Note: the PDK is modified. The flow below ran on ASAP7 with modified .lib files, in which the cells' delays, pin capacitances and power were randomly rescaled. The results are therefore not those of the original ASAP7. The other PDK files (.lef, .gds, wire RC) are unchanged.

--- src/rtl/seg_scan_ctrl.sv ---
// rtl/seg_scan_ctrl.sv - scan controller for a 4-digit multiplexed seven-segment display
//
// Purpose:
//   Walks an active-low anode ring across four digits and decodes the matching
//   nibble of the display value to segments and decimal point. New values are
//   offered through a one-entry pending buffer and only reach the display at a
//   frame boundary (or right away while idle), so a scan never shows a torn value.
//
// Ports:
//   clk_500     in   1   scan clock, all state on posedge
//   reset       in   1   asynchronous, active-low
//   en          in   1   1 = scan, 0 = display off
//   blank_lz    in   1   1 = blank leading zero digits (digit0 never blanked)
//   upd_valid   in   1   new value offered
//   upd_data    in  16   new value, digit0 = [3:0] .. digit3 = [15:12]
//   upd_dp      in   4   decimal point per digit, 1 = lit
//   upd_ready   out  1   pending buffer empty
//   an          out  4   anode select, active-low, at most one low
//   seg         out  7   {g,f,e,d,c,b,a}
//   dp          out  1   decimal point
//   frame_done  out  1   one-cycle pulse on the digit3 -> digit0 wrap

module seg_scan_ctrl #(
  parameter int unsigned DWELL          = 1,
  parameter bit          ACTIVE_LOW_SEG = 1'b1
) (
  input  logic        clk_500,
  input  logic        reset,
  input  logic        en,
  input  logic        blank_lz,
  input  logic        upd_valid,
  input  logic [15:0] upd_data,
  input  logic [3:0]  upd_dp,
  output logic        upd_ready,
  output logic [3:0]  an,
  output logic [6:0]  seg,
  output logic        dp,
  output logic        frame_done
);

  typedef enum logic [2:0] {
    ST_IDLE,
    ST_SCAN0,
    ST_SCAN1,
    ST_SCAN2,
    ST_SCAN3
  } state_t;

  localparam logic [7:0] DWELL_LAST = 8'(DWELL - 1);
  localparam logic [6:0] SEG_OFF    = ACTIVE_LOW_SEG ? 7'h7F : 7'h00;
  localparam logic       DP_OFF     = ACTIVE_LOW_SEG;

  state_t      state_q, state_d;
  logic [7:0]  dwell_q, dwell_d;
  logic        wrap;

  logic [15:0] disp_val_q, disp_val_d;
  logic [3:0]  disp_dp_q, disp_dp_d;
  logic [15:0] pend_val_q, pend_val_d;
  logic [3:0]  pend_dp_q, pend_dp_d;
  logic        pend_full_q, pend_full_d;
  logic        promote, capture;

  logic [3:0]  an_q, an_d;
  logic [6:0]  seg_q, seg_d;
  logic        dp_q, dp_d;
  logic        frame_done_q;

  logic        active;
  logic [1:0]  sel;
  logic [3:0]  nib;
  logic [3:0]  lz;
  logic [6:0]  seg_raw;
  logic        dp_raw;

  // Active-low hex font.
  function automatic logic [6:0] decode_hex(input logic [3:0] v);
    logic [6:0] s;
    case (v)
      4'h0: s = 7'h40;
      4'h1: s = 7'h79;
      4'h2: s = 7'h24;
      4'h3: s = 7'h30;
      4'h4: s = 7'h19;
      4'h5: s = 7'h12;
      4'h6: s = 7'h02;
      4'h7: s = 7'h78;
      4'h8: s = 7'h00;
      4'h9: s = 7'h10;
      4'hA: s = 7'h08;
      4'hB: s = 7'h03;
      4'hC: s = 7'h46;
      4'hD: s = 7'h21;
      4'hE: s = 7'h06;
      default: s = 7'h0E;
    endcase
    return s;
  endfunction

  // Next-state logic: each digit is held for DWELL cycles, en low aborts at once.
  always_comb begin
    state_d = state_q;
    dwell_d = dwell_q;
    wrap    = 1'b0;
    case (state_q)
      ST_IDLE: begin
        if (en) begin
          state_d = ST_SCAN0;
          dwell_d = 8'd0;
        end
      end
      default: begin
        if (!en) begin
          state_d = ST_IDLE;
          dwell_d = 8'd0;
        end else if (dwell_q == DWELL_LAST) begin
          dwell_d = 8'd0;
          case (state_q)
            ST_SCAN0: state_d = ST_SCAN1;
            ST_SCAN1: state_d = ST_SCAN2;
            ST_SCAN2: state_d = ST_SCAN3;
            default: begin
              state_d = ST_SCAN0;
              wrap    = 1'b1;
            end
          endcase
        end else begin
          dwell_d = dwell_q + 8'd1;
        end
      end
    endcase
  end

  // Double buffer. Promotion only looks at what was pending before this edge,
  // so a value captured on a wrap edge waits for the following frame end.
  always_comb begin
    promote     = pend_full_q && (wrap || (state_q == ST_IDLE));
    capture     = upd_valid && !pend_full_q;
    disp_val_d  = promote ? pend_val_q : disp_val_q;
    disp_dp_d   = promote ? pend_dp_q : disp_dp_q;
    pend_val_d  = capture ? upd_data : pend_val_q;
    pend_dp_d   = capture ? upd_dp : pend_dp_q;
    pend_full_d = capture || (pend_full_q && !promote);
  end

  // Output decode is taken from the state and value being entered, so the
  // registered pins match the new state on the same edge.
  always_comb begin
    active = 1'b1;
    sel    = 2'd0;
    an_d   = 4'b1111;
    case (state_d)
      ST_SCAN0: begin sel = 2'd0; an_d = 4'b1110; end
      ST_SCAN1: begin sel = 2'd1; an_d = 4'b1101; end
      ST_SCAN2: begin sel = 2'd2; an_d = 4'b1011; end
      ST_SCAN3: begin sel = 2'd3; an_d = 4'b0111; end
      default:  active = 1'b0;
    endcase

    // lz[i] = nibbles i..3 all zero; digit0 is never a leading zero.
    lz = {~|disp_val_d[15:12], ~|disp_val_d[15:8], ~|disp_val_d[15:4], 1'b0};

    nib     = disp_val_d[{sel, 2'b00} +: 4];
    seg_raw = (blank_lz && lz[sel]) ? 7'h7F : decode_hex(nib);
    dp_raw  = ~disp_dp_d[sel];

    if (active) begin
      seg_d = ACTIVE_LOW_SEG ? seg_raw : ~seg_raw;
      dp_d  = ACTIVE_LOW_SEG ? dp_raw : ~dp_raw;
    end else begin
      seg_d = SEG_OFF;
      dp_d  = DP_OFF;
    end
  end

  always_ff @(posedge clk_500 or negedge reset) begin
    if (!reset) begin
      state_q      <= ST_IDLE;
      dwell_q      <= 8'd0;
      disp_val_q   <= 16'h0000;
      disp_dp_q    <= 4'h0;
      pend_val_q   <= 16'h0000;
      pend_dp_q    <= 4'h0;
      pend_full_q  <= 1'b0;
      an_q         <= 4'b1111;
      seg_q        <= SEG_OFF;
      dp_q         <= DP_OFF;
      frame_done_q <= 1'b0;
    end else begin
      state_q      <= state_d;
      dwell_q      <= dwell_d;
      disp_val_q   <= disp_val_d;
      disp_dp_q    <= disp_dp_d;
      pend_val_q   <= pend_val_d;
      pend_dp_q    <= pend_dp_d;
      pend_full_q  <= pend_full_d;
      an_q         <= an_d;
      seg_q        <= seg_d;
      dp_q         <= dp_d;
      frame_done_q <= wrap;
    end
  end

  assign upd_ready  = ~pend_full_q;
  assign an         = an_q;
  assign seg        = seg_q;
  assign dp         = dp_q;
  assign frame_done = frame_done_q;

endmodule

--- config.mk ---
export PLATFORM = asap7
export DESIGN_NAME = seg_scan_ctrl
export DESIGN_NICKNAME = d
export VERILOG_FILES = /design/src/rtl/seg_scan_ctrl.sv
export SDC_FILE = /design/constraint.sdc
export NUM_CORES = 1
export LEC_CHECK = 0
export ABC_AREA = 1
export BC_NLDM_LIB_FILES = /design/modified/asap7sc7p5t_AO_RVT_FF_nldm_211120.lib /design/modified/asap7sc7p5t_INVBUF_RVT_FF_nldm_220122.lib /design/modified/asap7sc7p5t_OA_RVT_FF_nldm_211120.lib /design/modified/asap7sc7p5t_SIMPLE_RVT_FF_nldm_211120.lib /design/modified/asap7sc7p5t_SEQ_RVT_FF_nldm_220123.lib
export BUFFER_PORTS_ARGS = -buffer_cell BUFx3_ASAP7_75t_R
export CORE_MARGIN = 1
export CORE_UTILIZATION = 31
export CORNER = BC
export CTS_CLUSTER_SIZE = 30
export DETAILED_ROUTE_END_ITERATION = 10
export GPL_TIMING_DRIVEN = 1
export HOLD_SLACK_MARGIN = 5.0
export PLACE_DENSITY_LB_ADDON = 0.25
export SLEW_MARGIN = 20
export SYNTH_ARGS = -nofsm -noshare
export SYNTH_HDL_FRONTEND = slang
export SYNTH_SLANG_ARGS = --single-unit
export TNS_END_PERCENT = 20
--- constraint.sdc ---
# times in ps, capacitances in fF
create_clock -name clk_500 -period 360 [get_ports clk_500]
set_input_delay 54 -clock clk_500 [delete_from_list [all_inputs] [get_ports clk_500]]
set_output_delay 54 -clock clk_500 [all_outputs]
set_load 10 [all_outputs]
--- asap7_excerpts/config.mk ---
# Some lines of asap7/config.mk
# A value set with ?= is a default, which the design's own settings replace.
export DONT_USE_CELLS          = *x1p*_ASAP7* *xp*_ASAP7*
export DONT_USE_CELLS          += SDF* ICG*
export MIN_ROUTING_LAYER       ?= M2
export MIN_CLK_ROUTING_LAYER   ?= M4
export MAX_ROUTING_LAYER       ?= M7
--- asap7_excerpts/tech.lef ---
# Some lines of asap7/lef/asap7_tech_1x_201209.lef
LAYER M2
  TYPE ROUTING ;
  DIRECTION HORIZONTAL ;
  WIDTH 0.018 ;
  PITCH 0.045 0.036 ;
END M2
LAYER M3
  TYPE ROUTING ;
  DIRECTION VERTICAL ;
  PITCH 0.036 ;
  WIDTH 0.018 ;
END M3
LAYER M4
  TYPE ROUTING ;
  DIRECTION HORIZONTAL ;
  PITCH 0.048 ;
  WIDTH 0.024 ;
END M4
LAYER M5
  TYPE ROUTING ;
  DIRECTION VERTICAL ;
  PITCH 0.048 ;
  WIDTH 0.024 ;
END M5
LAYER M6
  TYPE ROUTING ;
  DIRECTION HORIZONTAL ;
  PITCH 0.064 ;
  WIDTH 0.032 ;
END M6
LAYER M7
  TYPE ROUTING ;
  DIRECTION VERTICAL ;
  PITCH 0.064 ;
  WIDTH 0.032 ;
  TYPE ROUTING ;
  DIRECTION VERTICAL ;
END M7
# Some lines of asap7/lef/asap7sc7p5t_28_R_1x_220121a.lef
SITE asap7sc7p5t
  CLASS CORE ;
  SIZE 0.054 BY 0.270 ;
END asap7sc7p5t
--- asap7_excerpts/setRC.tcl ---
# Some lines of asap7/setRC.tcl
# kohm/um and fF/um, for estimates until the routed wires are extracted.
set_layer_rc -layer M2 -resistance 4.62311E-02 -capacitance 1.84542E-01
set_layer_rc -layer M3 -resistance 3.63251E-02 -capacitance 1.53955E-01
set_layer_rc -layer M4 -resistance 2.03083E-02 -capacitance 1.89434E-01
set_layer_rc -layer M5 -resistance 1.93005E-02 -capacitance 1.71593E-01
set_layer_rc -layer M6 -resistance 1.18619E-02 -capacitance 1.76146E-01
set_layer_rc -layer M7 -resistance 1.25311E-02 -capacitance 1.47030E-01
set_wire_rc -signal -resistance 3.23151E-02 -capacitance 1.73323E-01
set_wire_rc -clock -resistance 5.13971E-02 -capacitance 1.44549E-01
--- asap7_excerpts/modified/cells.lib ---
/* modified .lib (not the original values) */
/* Excerpt of the modified library that the flow read. Cells: for some kinds of gate, the type with
   the most total area after synthesis of the first run. It also covers part of the worst setup path
   after layout of the first run. Delay tables are given for some arcs of that path, cut to the rows
   and columns near its slews and loads. The other tables are samples, cut to their first index
   points. All files have the units and conditions of the first. Everything else is left out. */
/* /design/modified/asap7sc7p5t_AO_RVT_FF_nldm_211120.lib (modified) */
library (asap7sc7p5t_AO_RVT_FF_nldm_211120) {
  delay_model : table_lookup;
  capacitive_load_unit (1,ff);
  leakage_power_unit : "1pW";
  time_unit : "1ps";
  voltage_unit : "1V";
  nom_voltage : 0.77;
  lu_table_template (delay_template_7x7_x1) {
    variable_1 : input_net_transition;
    variable_2 : total_output_net_capacitance;
  }
  power_lut_template (power_template_7x7_x1) {
    variable_1 : input_transition_time;
    variable_2 : total_output_net_capacitance;
  }
  cell (AO21x1_ASAP7_75t_R) {
    area : 0.08748;
    leakage_power () {
      value : 143.526;
    }
    pin (Y) {
      direction : output;
      function : "(A1 * A2) + (B)";
      timing () {
        related_pin : "A1";
        timing_sense : positive_unate;
        timing_type : combinational;
        cell_rise (delay_template_7x7_x1) {
          index_1 ("5, 10, 20");
          index_2 ("0.72, 1.44");
          values ( \
            "15.9972, 18.9483", \
            "17.1362, 20.0922", \
            "19.0221, 22.0321" \
          );
        }
      }
      internal_power () {
        related_pin : "B";
        when : "(!A1 * !A2)";
        rise_power (power_template_7x7_x1) {
          index_1 ("5, 10");
          index_2 ("0.72, 1.44");
          values ( \
            "0.193073, 0.202156", \
            "0.183802, 0.191276" \
          );
        }
      }
    }
    pin (A1) {
      direction : input;
      capacitance : 0.855611;
      rise_capacitance : 0.855611;
      fall_capacitance : 0.844004;
    }
    pin (A2) {
      direction : input;
      capacitance : 0.875159;
      rise_capacitance : 0.875159;
      fall_capacitance : 0.874921;
    }
    pin (B) {
      direction : input;
      capacitance : 0.875559;
      rise_capacitance : 0.865009;
      fall_capacitance : 0.875559;
    }
  }
}
/* /design/modified/asap7sc7p5t_INVBUF_RVT_FF_nldm_220122.lib (modified) */
library (asap7sc7p5t_INVBUF_RVT_FF_nldm_211120) {
  lu_table_template (delay_template_7x7_x1) {
    variable_1 : input_net_transition;
    variable_2 : total_output_net_capacitance;
  }
  cell (BUFx2_ASAP7_75t_R) {
    area : 0.0729;
    leakage_power () {
      value : 92.1973;
    }
    pin (Y) {
      direction : output;
      function : "A";
      timing () {
        related_pin : "A";
        timing_sense : positive_unate;
        timing_type : combinational;
        cell_rise (delay_template_7x7_x1) {
          index_1 ("5, 10");
          index_2 ("1.44, 2.88");
          values ( \
            "10.2664, 12.1166", \
            "11.5, 13.3455" \
          );
        }
      }
    }
    pin (A) {
      direction : input;
      capacitance : 0.68668;
      rise_capacitance : 0.68668;
      fall_capacitance : 0.68628;
    }
  }
  cell (INVx1_ASAP7_75t_R) {
    area : 0.04374;
    leakage_power () {
      value : 56.0999;
    }
    pin (Y) {
      direction : output;
      function : "!A";
      timing () {
        related_pin : "A";
        timing_sense : negative_unate;
        timing_type : combinational;
        cell_fall (delay_template_7x7_x1) {
          index_1 ("10, 20, 40");
          index_2 ("1.44, 2.88");
          values ( \
            "9.12722, 13.0752", \
            "11.6842, 16.5127", \
            "14.9692, 21.4984" \
          );
        }
      }
    }
    pin (A) {
      direction : input;
      capacitance : 0.799948;
      rise_capacitance : 0.799903;
      fall_capacitance : 0.799948;
    }
  }
}
/* /design/modified/asap7sc7p5t_OA_RVT_FF_nldm_211120.lib (modified) */
library (asap7sc7p5t_OA_RVT_FF_nldm_211120) {
  lu_table_template (delay_template_7x7_x1) {
    variable_1 : input_net_transition;
    variable_2 : total_output_net_capacitance;
  }
  cell (OA21x2_ASAP7_75t_R) {
    area : 0.10206;
    leakage_power () {
      value : 123.129;
    }
    pin (Y) {
      direction : output;
      function : "(A1 * B) + (A2 * B)";
      timing () {
        related_pin : "A1";
        timing_sense : positive_unate;
        timing_type : combinational;
        cell_rise (delay_template_7x7_x1) {
          index_1 ("5, 10");
          index_2 ("1.44, 2.88");
          values ( \
            "22.7233, 26.4", \
            "24.8466, 28.5241" \
          );
        }
      }
    }
    pin (A1) {
      direction : input;
      capacitance : 0.847149;
      rise_capacitance : 0.835864;
      fall_capacitance : 0.847149;
    }
    pin (A2) {
      direction : input;
      capacitance : 0.888431;
      rise_capacitance : 0.888431;
      fall_capacitance : 0.888337;
    }
    pin (B) {
      direction : input;
      capacitance : 0.87176;
      rise_capacitance : 0.87176;
      fall_capacitance : 0.862075;
    }
  }
}
/* /design/modified/asap7sc7p5t_SIMPLE_RVT_FF_nldm_211120.lib (modified) */
library (asap7sc7p5t_SIMPLE_RVT_FF_nldm_250407) {
  lu_table_template (delay_template_7x7) {
    variable_1 : input_net_transition;
    variable_2 : total_output_net_capacitance;
  }
  power_lut_template (power_template_7x7) {
    variable_1 : input_transition_time;
    variable_2 : total_output_net_capacitance;
  }
  cell (AND2x2_ASAP7_75t_R) {
    area : 0.08748;
    pin (Y) {
      direction : output;
      function : "(A * B)";
      timing () {
        related_pin : "A";
        timing_sense : positive_unate;
        timing_type : combinational;
        cell_rise (delay_template_7x7) {
          index_1 ("5, 10");
          index_2 ("1.44, 2.88");
          values ( \
            "11.8744, 13.9077", \
            "12.667, 14.6983" \
          );
        }
      }
    }
    pin (A) {
      direction : input;
      capacitance : 0.639046;
      rise_capacitance : 0.639046;
      fall_capacitance : 0.626287;
    }
    pin (B) {
      direction : input;
      capacitance : 0.652022;
      rise_capacitance : 0.651037;
      fall_capacitance : 0.652022;
    }
  }
  cell (AND2x4_ASAP7_75t_R) {
    area : 0.1458;
    pin (Y) {
      direction : output;
      function : "(A * B)";
      timing () {
        related_pin : "A";
        timing_sense : positive_unate;
        timing_type : combinational;
        cell_rise (delay_template_7x7) {
          index_1 ("5, 10");
          index_2 ("5.76, 11.52, 23.04");
          values ( \
            "13.4927, 16.9859, 23.3996", \
            "14.2826, 17.7774, 24.1986" \
          );
        }
      }
    }
    pin (A) {
      direction : input;
      capacitance : 1.27497;
      rise_capacitance : 1.27497;
      fall_capacitance : 1.24942;
    }
    pin (B) {
      direction : input;
      capacitance : 1.22865;
      rise_capacitance : 1.22647;
      fall_capacitance : 1.22865;
    }
  }
  cell (AND3x1_ASAP7_75t_R) {
    area : 0.08748;
    cell_leakage_power : 68.3512;
    leakage_power () {
      value : 68.3512;
    }
    pin (Y) {
      direction : output;
      function : "(A * B * C)";
      internal_power () {
        related_pin : "C";
        rise_power (power_template_7x7) {
          index_1 ("5, 10, 20");
          index_2 ("0.72, 1.44, 2.88");
          values ( \
            "0.43455, 0.446351, 0.460591", \
            "0.421736, 0.43341, 0.447695", \
            "0.409848, 0.417485, 0.43021" \
          );
        }
      }
    }
    pin (A) {
      direction : input;
      capacitance : 0.738254;
      rise_capacitance : 0.737237;
      fall_capacitance : 0.738254;
    }
    pin (B) {
      direction : input;
      capacitance : 0.692065;
      rise_capacitance : 0.692065;
      fall_capacitance : 0.679442;
    }
    pin (C) {
      direction : input;
      capacitance : 0.729321;
      rise_capacitance : 0.729321;
      fall_capacitance : 0.71583;
    }
  }
  cell (NAND2x1_ASAP7_75t_R) {
    area : 0.08748;
    cell_leakage_power : 70.1019;
    leakage_power () {
      value : 70.1019;
    }
    pin (Y) {
      direction : output;
      function : "(!A) + (!B)";
      timing () {
        related_pin : "A";
        timing_sense : negative_unate;
        timing_type : combinational;
        cell_rise (delay_template_7x7) {
          index_1 ("10, 20, 40");
          index_2 ("0.72, 1.44");
          values ( \
            "14.091, 17.1123", \
            "18.4414, 22.0363", \
            "24.7387, 29.3589" \
          );
        }
      }
    }
    pin (A) {
      direction : input;
      capacitance : 1.01424;
      rise_capacitance : 1.01424;
      fall_capacitance : 0.982591;
    }
    pin (B) {
      direction : input;
      capacitance : 1.01572;
      rise_capacitance : 1.0142;
      fall_capacitance : 1.01572;
    }
  }
  cell (NOR2x1_ASAP7_75t_R) {
    area : 0.08748;
    cell_leakage_power : 55.9649;
    leakage_power () {
      value : 55.9649;
    }
    pin (Y) {
      direction : output;
      function : "(!A * !B)";
      timing () {
        related_pin : "B";
        timing_sense : negative_unate;
        timing_type : combinational;
        cell_rise (delay_template_7x7) {
          index_1 ("20, 40, 80");
          index_2 ("0.72, 1.44");
          values ( \
            "11.8544, 15.4733", \
            "14.9336, 19.6375", \
            "18.9695, 25.1281" \
          );
        }
      }
    }
    pin (A) {
      direction : input;
      capacitance : 1.1766;
      rise_capacitance : 1.13697;
      fall_capacitance : 1.1766;
    }
    pin (B) {
      direction : input;
      capacitance : 1.19253;
      rise_capacitance : 1.19253;
      fall_capacitance : 1.19041;
    }
  }
  cell (OR2x2_ASAP7_75t_R) {
    area : 0.08748;
    cell_leakage_power : 130.295;
    leakage_power () {
      value : 130.295;
    }
    pin (Y) {
      direction : output;
      function : "(A) + (B)";
      timing () {
        related_pin : "B";
        timing_sense : positive_unate;
        timing_type : combinational;
        cell_fall (delay_template_7x7) {
          index_1 ("5, 10");
          index_2 ("2.88, 5.76, 11.52");
          values ( \
            "15.498, 18.9025, 24.8919", \
            "16.7389, 20.1415, 26.1325" \
          );
        }
      }
    }
    pin (A) {
      direction : input;
      capacitance : 0.539672;
      rise_capacitance : 0.52782;
      fall_capacitance : 0.539672;
    }
    pin (B) {
      direction : input;
      capacitance : 0.537719;
      rise_capacitance : 0.537719;
      fall_capacitance : 0.537183;
    }
  }
  cell (TIEHIx1_ASAP7_75t_R) {
    area : 0.04374;
    cell_leakage_power : 1.62591;
    leakage_power () {
      value : 1.62591;
    }
    pin (H) {
      direction : output;
      function : "1";
    }
  }
}
/* /design/modified/asap7sc7p5t_SEQ_RVT_FF_nldm_220123.lib (modified) */
library (asap7sc7p5t_SEQ_RVT_FF_nldm_220123) {
  lu_table_template (delay_template_7x7) {
    variable_1 : input_net_transition;
    variable_2 : total_output_net_capacitance;
  }
  power_lut_template (passive_power_template_7x1) {
    variable_1 : input_transition_time;
  }
  cell (DFFASRHQNx1_ASAP7_75t_R) {
    area : 0.37908;
    leakage_power () {
      value : 333.674;
    }
    pin (QN) {
      direction : output;
      function : "IQN";
      timing () {
        related_pin : "CLK";
        timing_sense : non_unate;
        timing_type : rising_edge;
        cell_rise (delay_template_7x7) {
          index_1 ("5, 10, 20, 40");
          index_2 ("2.88, 5.76, 11.52");
          values ( \
            "36.1182, 43.6671, 56.5082", \
            "37.3101, 44.8573, 57.7273", \
            "39.4221, 46.9717, 59.8368", \
            "42.4861, 50.0352, 62.8951" \
          );
        }
      }
    }
    pin (CLK) {
      direction : input;
      capacitance : 0.588688;
      rise_capacitance : 0.588688;
      fall_capacitance : 0.588461;
      internal_power () {
        when : "(!D * !RESETN * !SETN * !QN)";
        rise_power (passive_power_template_7x1) {
          index_1 ("5, 10");
          values ( \
            "0.64893, 0.63954" \
          );
        }
      }
    }
    pin (D) {
      direction : input;
      capacitance : 0.729412;
      rise_capacitance : 0.729412;
      fall_capacitance : 0.725998;
    }
    pin (RESETN) {
      direction : input;
      capacitance : 0.939404;
      rise_capacitance : 0.939404;
      fall_capacitance : 0.936355;
    }
    pin (SETN) {
      direction : input;
      capacitance : 1.36242;
      rise_capacitance : 1.35967;
      fall_capacitance : 1.36242;
    }
    ff (IQN,IQNN) {
      clear : "!SETN";
      clocked_on : "CLK";
      next_state : "!D";
      preset : "!RESETN";
    }
  }
}
The following results are with the modified .lib, not the original.
# Word level (Yosys, flattened, before mapping)
# Memory sizes are Yosys's and may differ from the RTL's.
# Cells that the tools add are included.
[op_classes] add_sub_neg=1 multipliers=0 div_mod_pow=0 magnitude_cmp=1 n_eq_ne=8 shifts=1 mux=25 n_bitwise=2 n_reduce_logical=18
[op_table] op="$mux W8" count=4
[op_table] op="$mux W16" count=1
[op_table] op="$pmux W4 S4" count=1
[op_table] op="$shiftx A16 B5 Y4" count=1
[op_table] op="$mux W7" count=2
[op_table] op="$eq A3 B2 Y1 const B" count=4
[op_table] op="$mux W3" count=4
[op_table] op="$reduce_or A12 Y1" count=1
[op_table] op="$pmux W3 S3" count=1
[op_table] op="$add A8 B1 Y8 const B" count=1
[op_table] op="$logic_not A8 Y1" count=1
[op_table] op="$mux W1" count=8
[op_table] op="$reduce_or A4 Y1" count=2
[op_table] op="$reduce_or A8 Y1" count=1
[op_table] op="$eq A3 B1 Y1 const B" count=2
[op_table] op="$pmux W2 S3" count=1
[op_table] op="$logic_not A1 Y1" count=5
[op_table] op="$bmux W1 S2" count=2
[op_table] op="$logic_and A1 B1 Y1" count=4
[op_table] op="$mux W4" count=1
[op_table] op="$eq A3 B3 Y1 const B" count=1
[op_table] op="$logic_not A3 Y1" count=1
[op_table] op="$lt A2 B3 Y1 const B" count=1
[op_table] op="$reduce_or A3 Y1" count=1
[op_table] op="3 further kinds" count=5
[word_totals] reg_bits=65 latch_bits=0 ramBits=0 romBits=112 input_bits=25 out_inout_bits=14 wordCells=68 n_memories=1
[memory_table] memory="(name not given)" depth=16 word_bits=7 read_ports=1 rd_ports_with_merged_regs=0 wr=0 line="79" source="case (v)"

# Logic depth before layout (Yosys ltp)
# Gate-level depths: netlist of the first run.
[depth] word_depth=16 mapped_depth=18 depth_no_buf=17

# Worst setup path before layout of the first run
# No wires, ideal clock.
[synth_path] path_kind="register -> register" start="register pend_full_q" end="register seg_q[3], in the netlist seg[3]" setup_ps=11.3 arrival_ps=290.9 required_time_ps=348.7 path_slack_ps=57.8 stages_incl_launch_ff=15 path_buffers=2 period_less_slack_ps=302.2 path_cell_list="DFFASRHQNx1 > INVx1 > BUFx2 > BUFx2 > AND3x1 > NOR2x1 > NAND2x1 > AND2x2 > OR2x2 > AND2x4 > NOR2x2 > NAND2x1 > AND2x2 > AND2x2 > OR2x2"
[synth_via] elab_chain_cells=9 word_cells_on_any_way=15 cone_classes="shift (1); mux (5); reduce/logical (8); memory (1)"
[synth_rtl] item="start, declared" line="61" source="logic pend_full_q, pend_full_d;"
[synth_rtl] item="start signal, assigned" line="196" source="pend_full_q <= pend_full_d;"
[synth_rtl] item="$logic_and A1 B1 Y1 *" line="137" source="promote = pend_full_q && (wrap || (state_q == ST_IDLE));"
[synth_rtl] item="$mux W16 *" line="139" source="disp_val_d = promote ? pend_val_q : disp_val_q;"
[synth_rtl] item="parallel branches: the longest is 5 deep, another holds $mem_v2 Z16 W7"
[synth_rtl] item="$mux W7 *" line="164" source="seg_raw = (blank_lz && lz[sel]) ? 7'h7F : decode_hex(nib);"
[synth_rtl] item="$mux W7 *" line="167" source="if (active) begin"
[synth_rtl] item="net seg_d[3]" line="65" source="logic [6:0] seg_q, seg_d;"
[synth_rtl] item="end signal, assigned" line="198" source="seg_q <= seg_d;"
[synth_rtl] item="end, declared" line="65"
# Mark *: on every way through the listed nets, which the timed path passes. The select of a mux whose other input is x is not followed.
# A chain may end at the register's enable or synchronous reset.

# Final worst setup path of the first run
[layout_path] start="register state_q[2]" end="register seg_q[3], in the netlist seg[3]"
[layout_via] elab_chain_cells=16 word_cells_on_any_way=37 cone_classes="eq/ne (7); shift (1); mux (16); reduce/logical (12); memory (1)"
[layout_rtl] item="start, declared" line="53" source="state_t state_q, state_d;"
[layout_rtl] item="start signal, assigned" line="190" source="state_q <= state_d;"
[layout_rtl] item="parallel branches: the longest is 15 deep, another holds $mem_v2 Z16 W7"
[layout_rtl] item="$mux W7 *" line="167"
[layout_rtl] item="net seg_d[3]" line="65"
# Marked as above.

# Cells and area after synthesis of the first run, for the excerpt's cell types
[synth_cells_by_type] lib_cell="DFFASRHQNx1" count=65 area_um2=24.640
[synth_cells_by_type] lib_cell="AND3x1" count=64 area_um2=5.599
[synth_cells_by_type] lib_cell="AND2x2" count=44 area_um2=3.849
[synth_cells_by_type] lib_cell="AO21x1" count=34 area_um2=2.974
[synth_cells_by_type] lib_cell="INVx1" count=64 area_um2=2.799
[synth_cells_by_type] lib_cell="OR2x2" count=26 area_um2=2.274
[synth_cells_by_type] lib_cell="NOR2x1" count=25 area_um2=2.187
[synth_cells_by_type] lib_cell="AND2x4" count=10 area_um2=1.458
[synth_cells_by_type] lib_cell="NAND2x1" count=15 area_um2=1.312
[synth_cells_by_type] lib_cell="BUFx2" count=15 area_um2=1.094
[synth_cells_by_type] lib_cell="OA21x2" count=6 area_um2=0.612
[synth_cells_by_type] lib_cell="TIEHIx1" count=1 area_um2=0.044
[synth_cells_by_type] lib_cell="types not in the excerpt (17)" count=61 area_um2=6.474
[synth_cells_by_type] lib_cell="all cells" count=430 area_um2=55.317

# Cell delays on the worst setup path of the routed design of the first run
# Extracted parasitics: loads include the wires, and delays are computed at the effective capacitance, not at the whole load.
[layout_path_start] path_kind="register -> register" launch_clock_arrival_ps=37.9
[layout_path_arcs] lib_cell="DFFASRHQNx1" arc="CLK to QN" edges="rise to rise" input_wire_delay_ps=0.0 input_slew_ps=14.2 load_fF=6.02 arc_delay_ps=46.0
[layout_path_arcs] lib_cell="INVx1" arc="A to Y" edges="rise to fall" input_wire_delay_ps=0.5 input_slew_ps=36.1 load_fF=1.50 arc_delay_ps=14.6
[layout_path_arcs] lib_cell="AND2x2" arc="A to Y" edges="fall to fall" input_wire_delay_ps=0.1 input_slew_ps=18.1 load_fF=0.87 arc_delay_ps=14.8
[layout_path_arcs] lib_cell="AND3x1" arc="C to Y" edges="fall to fall" input_wire_delay_ps=0.1 input_slew_ps=4.8 load_fF=0.59 arc_delay_ps=8.9
[layout_path_arcs] lib_cell="OR2x2" arc="B to Y" edges="fall to fall" input_wire_delay_ps=0.0 input_slew_ps=4.4 load_fF=10.73 arc_delay_ps=22.9
[layout_path_arcs] lib_cell="AND2x4" arc="A to Y" edges="fall to fall" input_wire_delay_ps=2.1 input_slew_ps=28.4 load_fF=25.65 arc_delay_ps=26.9
[layout_path_arcs] lib_cell="NOR2x1" arc="B to Y" edges="fall to rise" input_wire_delay_ps=2.7 input_slew_ps=32.7 load_fF=1.27 arc_delay_ps=17.0
[layout_path_arcs] lib_cell="NOR2x1" arc="B to Y" edges="rise to fall" input_wire_delay_ps=0.1 input_slew_ps=21.8 load_fF=3.30 arc_delay_ps=22.0
[layout_path_arcs] lib_cell="NAND2x1" arc="A to Y" edges="fall to rise" input_wire_delay_ps=0.2 input_slew_ps=27.9 load_fF=0.73 arc_delay_ps=21.0
[layout_path_arcs] lib_cell="AND2x2" arc="B to Y" edges="rise to rise" input_wire_delay_ps=0.1 input_slew_ps=21.4 load_fF=0.69 arc_delay_ps=14.3
[layout_path_arcs] lib_cell="OR2x2" arc="B to Y" edges="rise to rise" input_wire_delay_ps=0.1 input_slew_ps=5.2 load_fF=1.30 arc_delay_ps=11.1
[layout_path_arcs] lib_cell="AND2x4" arc="A to Y" edges="rise to rise" input_wire_delay_ps=0.1 input_slew_ps=6.9 load_fF=8.70 arc_delay_ps=15.3
[layout_path_arcs] lib_cell="NOR2x2" arc="A to Y" edges="rise to fall" input_wire_delay_ps=0.6 input_slew_ps=14.4 load_fF=1.82 arc_delay_ps=12.9
[layout_path_arcs] lib_cell="NAND2x1" arc="A to Y" edges="fall to rise" input_wire_delay_ps=0.1 input_slew_ps=14.1 load_fF=1.39 arc_delay_ps=18.9
[layout_path_arcs] lib_cell="AND2x2" arc="B to Y" edges="rise to rise" input_wire_delay_ps=0.1 input_slew_ps=21.8 load_fF=0.69 arc_delay_ps=14.3
[layout_path_arcs] lib_cell="AND2x2" arc="A to Y" edges="rise to rise" input_wire_delay_ps=0.1 input_slew_ps=5.3 load_fF=0.56 arc_delay_ps=10.7
[layout_path_arcs] lib_cell="OR2x2" arc="B to Y" edges="rise to rise" input_wire_delay_ps=0.0 input_slew_ps=4.7 load_fF=0.83 arc_delay_ps=10.3
[layout_path_end] arrival_ps=346.7 required_time_ps=387.0 path_slack_ps=40.3

The following results are with the modified .lib, not the original.
==> results of run 1 <==
## power by group
group	internal (mW)	leakage, nW	switching, mW
clock network	0.248	1.91	0.117
logic	0.443	34.0	0.391
registers	0.729	13.0	0.0398
total	1.42	48.9	0.547
## cell type report
class / instances / area (um2) / share of cell area
clock buffer: 14 / 1.866 / 0.02867
tie: 65 / 2.843 / 0.04368
sequential: 65 / 24.64 / 0.3786
inverter: 71 / 3.295 / 0.05063
timing repair buffer: 42 / 3.674 / 0.05645
clock inverter: 2 / 0.1895 / 0.002912
tap: 98 / 2.858 / 0.04391
multi-input combinational: 274 / 25.72 / 0.3952
## worst paths after layout
check                               from       endpoint
setup / recovery              state_q[2]         seg[3]
setup reg to reg              state_q[2]         seg[3]
min in group asynchronous          reset   pend_dp_q[0]
max in group asynchronous          reset          an[0]
hold / removal                        en     frame_done
hold reg to reg            disp_val_q[5]  disp_val_q[5]
## routing by layer
| metal | routed length, um | GRT usage |
|---|---|---|
| M2 | 435 | 0.1283 |
| M3 | 472 | 0.1039 |
| M7 | 0 | 0 |
| M4 | 54 | 0.01704 |
| M6 | 0 | 0 |
| M5 | 34 | 0.02143 |
## sequential cells by signal, indices dropped and copies added, names as in the netlist
register	count
disp_val_q	16
seg	7
an	4
frame_done	1
disp_dp_q	4
dwell_q	8
pend_full_q	1
state_q	3
pend_dp_q	4
pend_val_q	16
dp	1
## cell usage after synthesis, types with 2 or more instances
cell / n / share of area
OR4x1: 2 / 0.0037
DFFASRHQNx1: 65 / 0.45
BUFx2: 15 / 0.020
INVx2: 5 / 0.0053
AO32x1: 4 / 0.0084
BUFx6f: 3 / 0.0079
AND2x2: 44 / 0.070
OR2x2: 26 / 0.041
OAI21x1: 4 / 0.0084
NAND2x1: 15 / 0.024
AND2x4: 10 / 0.026
AOI21x1: 12 / 0.025
OR3x1: 19 / 0.030
NOR2x2: 3 / 0.0079
AND3x1: 64 / 0.10
INVx1: 64 / 0.051
AO21x1: 34 / 0.054
OA21x2: 6 / 0.011
NOR2x1: 25 / 0.040
## through the flow
stage          power (mW)  std cells  setup slack (ps)    util  cell area (um2)
4_1_cts             1.975        631             40.97  0.3703            65.09
3_5_place_dp        1.617        615             38.53  0.3586            63.03
3_3_place_gp        1.613        615             40.53  0.3586            63.03
5_1_grt             2.017        631             27.31  0.3703            65.09
2_1_floorplan       1.540        494             57.76       -            58.12
6_report            1.967        631             40.26  0.3703            65.09
## critical path, delay by kind of cell (launching register included)
| family | cells | cell delay, ps |
|---|---|---|
| buffers and inverters | 1 | 15 |
| AND/OR/NAND/NOR | 15 | 241 |
| flip-flops | 1 | 46 |
## cell families (layout without fill, tap and decap cells)
group,count (synthesis),in the layout
flip-flops,65,65
buffers and inverters,90,129
AO/OA/AOI/OAI,61,61
other,1,65
AND/OR/NAND/NOR,213,213
==> impl_metrics.json, run 1 <==
{
  "synth-simple-area-share": 0.3558,
  "areaGrowthSynthToFinish_pct": 17.66,
  "antenna_cells": 0,
  "rrSetupSlack_ps": 40,
  "wl_um": 998,
  "fin_skew_ps": 2.539,
  "first_iter_violations": 85,
  "grt_first_pass_wirelength_um": 1651,
  "grt_overflow": 0,
  "critPathLaunchType": "flop",
  "avgSynthCellArea_um2": 0.1286,
  "ys_async_sr_fraction": 1.000,
  "fp-row-count": 49,
  "die_width_um": 15.36,
  "timing.hold.ws_ps": 28.24,
  "hold_path_class": "in2reg",
  "netlist_instances": 430,
  "wl_per_cell_um": 1.582,
  "path_clk_slew_ps": 14,
  "crit_chain": "INVx1, AND2x2, AND3x1, OR2x2, AND2x4, NOR2x1, NOR2x1, NAND2x1, AND2x2, OR2x2, AND2x4, NOR2x2, NAND2x1, AND2x2, AND2x2, OR2x2",
  "synth-seq-cells": 65,
  "port_buffers": 38,
  "clkSinkCount": 65,
  "layout-drive-gt1-share": 0.2964,
  "powerDensity_mw_per_mm2": 30220,
  "grt_use_total": 0.05511,
  "synthAdderAreaFrac": 0,
  "synth_comb_area_leader": "simple AND/OR/NAND/NOR gates",
  "yosys_warnings": 1,
  "clockBufferDepth": 2,
  "clock-root-buffer": "BUFx4",
  "grt_max_degree": 66,
  "synthDistinctLibCells": 29,
  "cts_resized": 0,
  "finalCriticalPeriod_ps": 319.7,
  "start_util": 0.3148,
  "cp_slowest_cell": "DFFASRHQNx1",
  "crit_type": "reg2reg",
  "cts_buffers": 9,
  "tns_ps": 0,
  "fmax_ghz": 3.128,
  "layout.nets": 553,
  "worst_slew_pin_slew_ps": 190.5,
  "grt_pass1_vias": 3463,
  "vias": 3635,
  "synth_compound_gate_area_share": 0.1091,
  "core_um2": 175.7,
  "post-cts-setup-buffer-count": 0,
  "vias_per_cell": 5.761,
  "worstSetupEndpointType": "flop",
  "maxCapViolations": 0,
  "grt_setup_unrepaired": "false",
  "ir_drop_v": 0.004515,
  "period_share": 0.8882,
  "layout_common_cells": "DFFASRHQNx1, TIEHIx1, INVx1, AND3x1, AND2x2",
  "reg2reg_depth": 16,
  "status": "completed",
  "drtPass1Iterations": 3,
  "clock_latency_ps": 38,
  "dp_hpwl_um": 748.6,
  "crit_path_max_incr_delay_ps": 46,
  "ant_nets": 0,
  "syn_area_um2": 55.32,
  "synth_ff_type": "DFFASRHQNx1",
  "setup_viol": 0,
  "drc": 0,
  "critPathMaxFanout": 17,
  "synth-xor-area-share": 0,
  "nFillCells": 880,
  "maxSlewViolCount": 0,
  "gp_routability_congestion": 0.5233,
  "ys_seq_area_frac": 0.4454,
  "path_common_cell": "AND2x2",
  "ios": 39,
  "cp.arrival_ps": 347,
  "holdBufCountCts": 0,
  "holdPathStages": 2,
  "cts_tree": "built",
  "die_area_um2": 235.9,
  "htreeDepth": 3,
  "hold_viol_final": 0,
  "die_y_um": 15.36,
  "slew_headroom": 0.4048,
  "p_leak_nw": 48.87,
  "critPathRequiredTime_ps": 387
}
Note: power is estimated with default switching activity, not from simulation.
==> run 2, diff against run 1 <==
- PLACE_DENSITY: unset -> 0.49
- PLACE_DENSITY_LB_ADDON: 0.25 -> unset
The following results are with the modified .lib, not the original.
==> run 2 against run 1 <==
Fmax fell by 0.82%; sequential cell count unchanged; die area unchanged; clock power down 13%; setup slack lost 2.6 ps; count of clock-buffer cells in the layout down 1; combinational power about the same; sequential power hardly changed; non-clock buffer count did not move; total power fell by 2.4%; utilization is 0.15 points lower; sequential share of layout area up 0.15 points.
==> impl_metrics.json, run 2 (same netlist as run 1, synthesis figures left out) <==
{
  "status": "completed",
  "first_iter_violations": 103,
  "p_seq_frac": 0.401,
  "drc": 0,
  "fmax_ghz": 3.102,
  "die_area_um2": 235.9,
  "post-cts-setup-buffer-count": 0,
  "top_regs": "disp_val_q: 16 flops, pend_val_q: 16 flops, dwell_q: 8 flops",
  "layout-drive-gt1-share": 0.2964,
  "critPathRequiredTime_ps": 388,
  "path_clk_slew_ps": 14,
  "dp_hpwl_um": 764.2,
  "period_share": 0.8955,
  "critPathMaxFanout": 13,
  "path_delay_family": "simple AND/OR/NAND/NOR gates",
  "areaGrowthSynthToFinish_pct": 17.18,
  "crit_chain": "AND2x4, AND2x4, AND2x4, NOR2x1, OR2x2, AND3x1, NAND2x1, AND3x1, OR3x1, AND2x2, NAND2x2, NAND2x1, AND2x2, AND2x2, OR2x2",
  "ant_nets": 0,
  "die_width_um": 15.36,
  "grt_setup_unrepaired": "false",
  "p_leak_nw": 48.60,
  "port_buffers": 38,
  "crit_buf_inv": 0,
  "cts_tree": "built",
  "gp_routability_congestion": 0.5256,
  "hold_viol_final": 0,
  "final_cells": 631,
  "vias_per_cell": 5.886,
  "pwr-share-comb": 0.434,
  "fp-row-count": 49,
  "vias": 3714,
  "fin_skew_ps": 3.234,
  "clkSinkCount": 65,
  "maxSlewViolCount": 0,
  "holdBufCountCts": 0,
  "cts_resized": 0,
  "post-place-cells": 615,
  "wl_per_cell_um": 1.632,
  "p_sw_mw": 0.5488,
  "ios": 39,
  "core_um2": 175.7,
  "tns_ps": 0,
  "htreeDepth": 3,
  "cp_slowest_cell": "NAND2x1",
  "grt_max_degree": 66,
  "grt_first_pass_wirelength_um": 1677,
  "clockBufferDepth": 2,
  "p_sw_frac": 0.2859,
  "drtPass1Iterations": 3,
  "setup_viol": 0,
  "p_clk_frac": 0.165,
  "layout_common_cells": "DFFASRHQNx1, TIEHIx1, INVx1, AND3x1, AND2x2",
  "powerDensity_mw_per_mm2": 29610,
  "grt_pass1_vias": 3511,
  "die_y_um": 15.36,
  "worstSetupEndpointType": "flop",
  "crit_path_max_incr_delay_ps": 60,
  "antenna_cells": 0,
  "finalCriticalPeriod_ps": 322.4,
  "crit_type": "reg2reg",
  "start_util": 0.3148,
  "clock-root-buffer": "BUFx4",
  "clock_latency_ps": 39,
  "grt_use_total": 0.05658,
  "p_int_mw": 1.371,
  "maxCapViolations": 0,
  "slew_headroom": 0.3912,
  "layout.nets": 553,
  "critPathLaunchType": "flop",
  "final.setup.worst_slack_ps": 37.63,
  "hold_path_class": "in2reg",
  "grt_overflow": 0,
  "cts_buffers": 9,
  "worst_slew_pin_slew_ps": 194.8,
  "wl_um": 1030,
  "ir_drop_v": 0.005082,
  "cp.arrival_ps": 350,
  "pre_cts_ws_ps": 40.61
}
[run 2: cell count changes in the layout (fill, tap and decap cells not counted), sizes merged]
cell	change
BUF	-1
INV	+1
[run 2: metrics by stage]
step	hold slack (ps)	area, um2	util	total power, mW
finish	27.74	64.82	0.3688	1.919
global route	25.28	64.82	0.3688	1.969
CTS	26.09	64.82	0.3688	1.928
detailed placement	39.77	63.03	0.3586	1.618
global placement	39.91	63.03	0.3586	1.617
floorplan	33.88	58.12	-	1.540
[run 2: cell type report]
class                      instances  area [um2]
fill                             915       110.9
tie                               65       2.843
clock inverter                     3      0.2624
clock buffer                      13       1.531
inverter                          71       3.295
tap                               98       2.858
timing repair buffer              42       3.674
sequential                        65       24.64
multi-input combinational        274       25.72
[run 2: worst reg2reg max path, delay by kind of cell (launching register included)]
kind | cells | stage delay [ps]
DFF | 1 | 42
and+or+nand+nor | 15 | 270
[run 2: final timing paths]
path	from	endpoint	slack, ps	depth (start not counted)
max in group asynchronous	reset	an[2]	263	1
min	en	frame_done	28	2
min reg2reg	disp_val_q[5]	disp_val_q[5]	40	1
min in group asynchronous	reset	pend_dp_q[0]	31	1
max	dwell_q[0]	seg[3]	38	15
max reg2reg	dwell_q[0]	seg[3]	38	15
[run 2: layer usage]
metal / GRT usage / vias up / routed length (um)
M7: 0 / - / 0
M6: 0 / 0 / 0
M5: 0.01825 / 0 / 34
M4: 0.02028 / 33 / 54
M3: 0.1035 / 110 / 477
M2: 0.1366 / 2076 / 464
M1: - / 1495 / -
[run 2: power groups by stage]
stage / combinational (mW) / clock, mW / sequential (mW)
after floorplan: 0.757 / 0 / 0.783
after CTS: 0.837 / 0.322 / 0.769
after global routing: 0.865 / 0.331 / 0.773
final: 0.834 / 0.317 / 0.769
after detailed placement: 0.836 / 0 / 0.782
after global placement: 0.835 / 0 / 0.782
==> run 3, diff against run 2 <==
- ABC_AREA: 1 -> 0
The following results are with the modified .lib, not the original.
==> run 3 against run 2 <==
Clock skew is 0.58 ps lower; combinational power is 17% lower; sequential cell count stayed put; critical endpoint is now seg[0].
==> impl_metrics.json, run 3 <==
{
  "status": "completed",
  "first_iter_violations": 144,
  "setup_viol": 0,
  "worst_slew_pin_slew_ps": 169.8,
  "clock_latency_ps": 39,
  "cp.arrival_ps": 377,
  "fin_skew_ps": 2.649,
  "worstSetupEndpointType": "flop",
  "synth_ff_type": "DFFASRHQNx1",
  "whs_endpoint": "pend_val_q[6]",
  "drc": 0,
  "wl_um": 955,
  "port_buffers": 38,
  "antenna_cells": 0,
  "path_clk_slew_ps": 15,
  "vias_per_cell": 6.268,
  "powerDensity_mw_per_mm2": 30940,
  "tns_ps": 0,
  "grt_setup_unrepaired": "false",
  "hold_path_class": "in2reg",
  "critPathRequiredTime_ps": 387,
  "ios": 39,
  "fp-row-count": 46,
  "die_area_um2": 215.1,
  "critPathMaxFanout": 14,
  "finalCriticalPeriod_ps": 350.0,
  "timing.hold.ws_ps": 31.45,
  "yosys-top-cells-area": "DFFASRHQNx1, AO21x1, NOR2x1",
  "synth_commonest_cells": "DFFASRHQNx1, AO21x1, INVx1, NOR2x1, OA21x2",
  "clockBufferDepth": 2,
  "core_um2": 156.9,
  "crit_chain": "INVx1, OA211x2, AO221x1, OA211x2, AO21x2, NOR3x1, AO21x1, AO221x1",
  "areaGrowthSynthToFinish_pct": 21.40,
  "hold_viol_final": 0,
  "die_width_um": 14.67,
  "p_total_mw": 1.868,
  "ys_seq_area_frac": 0.4953,
  "layout.nets": 473,
  "dp_hpwl_um": 692.8,
  "ys_async_sr_fraction": 1.000,
  "start_util": 0.3170,
  "clkSinkCount": 65,
  "gp_routability_congestion": 0.5555,
  "slew_headroom": 0.4692,
  "grt_pass1_vias": 3008,
  "regToRegEndpoint": "seg[0]",
  "vias": 3416,
  "r2r-start": "pend_full_q",
  "critPathLaunchType": "flop",
  "synthDistinctLibCells": 32,
  "top_regs": "disp_val_q: 16 flops, pend_val_q: 16 flops, dwell_q: 8 flops",
  "crit_path_max_incr_delay_ps": 70,
  "cp_slowest_cell": "OA211x2",
  "holdPathStages": 2,
  "synth_most_common_cell": "DFFASRHQNx1",
  "wl_per_cell_um": 1.752,
  "maxSlewViolCount": 0,
  "clock-root-buffer": "BUFx4",
  "fmax_ghz": 2.857,
  "syn_area_um2": 49.75,
  "yosys.area.top_type": "DFFASRHQNx1",
  "drtPass1Iterations": 5,
  "grt_max_degree": 66,
  "final_core_util": 0.3848,
  "maxCapViolations": 0,
  "p_leak_nw": 40.34,
  "crit_start": "pend_full_q",
  "period_share": 0.9722,
  "cts_tree": "built",
  "grt_first_pass_wirelength_um": 1521,
  "layout_common_cells": "DFFASRHQNx1, TIEHIx1, BUFx3, AO21x1, INVx1",
  "synth_top_area_frac": 0.4953,
  "htreeDepth": 3,
  "avgSynthCellArea_um2": 0.1485,
  "hp-start": "upd_data[6]",
  "netlist_instances": 335,
  "crit_type": "reg2reg",
  "cts_buffers": 9,
  "holdBufCountCts": 0,
  "synth-seq-cells": 65,
  "die_y_um": 14.67,
  "yosys_warnings": 1,
  "grt_overflow": 0,
  "ir_drop_v": 0.004552,
  "reg2reg_depth": 8,
  "grt_use_total": 0.05662,
  "ant_nets": 0,
  "rrSetupSlack_ps": 10,
  "layout-drive-gt1-share": 0.2980
}
## run 3: cell types whose count changed in the layout (fill, tap and decap cells not counted), sizes merged, moves of 14 or more
cell | before | now
OA21 | 6 | 23
INV | 74 | 41
AO21 | 34 | 48
AND2 | 54 | 18
OR2 | 27 | 4
AND3 | 65 | 10
## run 3: worst max path at each step
stage               depth (start not counted)      to  slack (ps)
detailed placement                          8  seg[0]          11
global placement                            8  seg[0]          14
finish                                      8  seg[0]          10
CTS                                         8  seg[0]           8
floorplan                                   9  seg[5]          13
global route                                8  seg[0]           2
## run 3: per-layer routing
metal  vias up  GRT usage  wire [um]  part of all wire
M5           0    0.02424         31             0.032
M3         153    0.09930        424              0.44
M1        1324          -          -                 -
M6           0          0          0                 0
M7           -          0          0                 0
M2        1910     0.1389        433              0.45
M4          29    0.01787         67             0.070
## run 3: repair_timing
item | 4_1_cts | 5_1_grt
endpoints found under the setup margin | 0 | 2
setup buffers | 0 | 1
gates resized for setup | 0 | 1
endpoints found under the hold margin | 0 | 0
## run 3: layout make-up
cell class,instances,area (um2)
Fill cell,790,96.55
Sequential cell,65,24.64
Multi-Input combinational cell,216,21.90
Timing Repair Buffer,53,4.695
Tie cell,65,2.843
Tap cell,92,2.683
Clock buffer,13,1.735
Inverter,38,1.662
Clock inverter,3,0.2333
## run 3: worst max-delay path: cells and delay by family, from the launching register on
kind            cells  cell delay, ps
buf+inv             1              41
compound gates      6             231
flops               1              40
simple gates        1              21
## run 3: cell families after synthesis
group / count (synthesis) / synth area share
AO/OA/AOI/OAI: 121 / 0.2611
XOR/XNOR: 1 / 0.003224
buffers and inverters: 53 / 0.06389
flip-flops: 65 / 0.4953
other: 1 / 0.0008792
AND/OR/NAND/NOR: 94 / 0.1756
## run 3: metrics by stage
stage                     setup slack [ps]  instances  cell area [um2]
after floorplan                      13.47        399            52.55
after global placement               14.22        528            58.32
after detailed placement             11.09        528            58.32
after CTS                            8.091        544            60.29
after global routing                 1.589        545            60.39
final                                10.02        545            60.39
## run 3: report_power, final
part | total [mW] | internal, mW | switching, mW | leakage [nW]
Sequential | 0.827 | 0.765 | 0.0621 | 13.3
Combinational | 0.695 | 0.360 | 0.335 | 25.3
Clock | 0.347 | 0.231 | 0.116 | 1.81
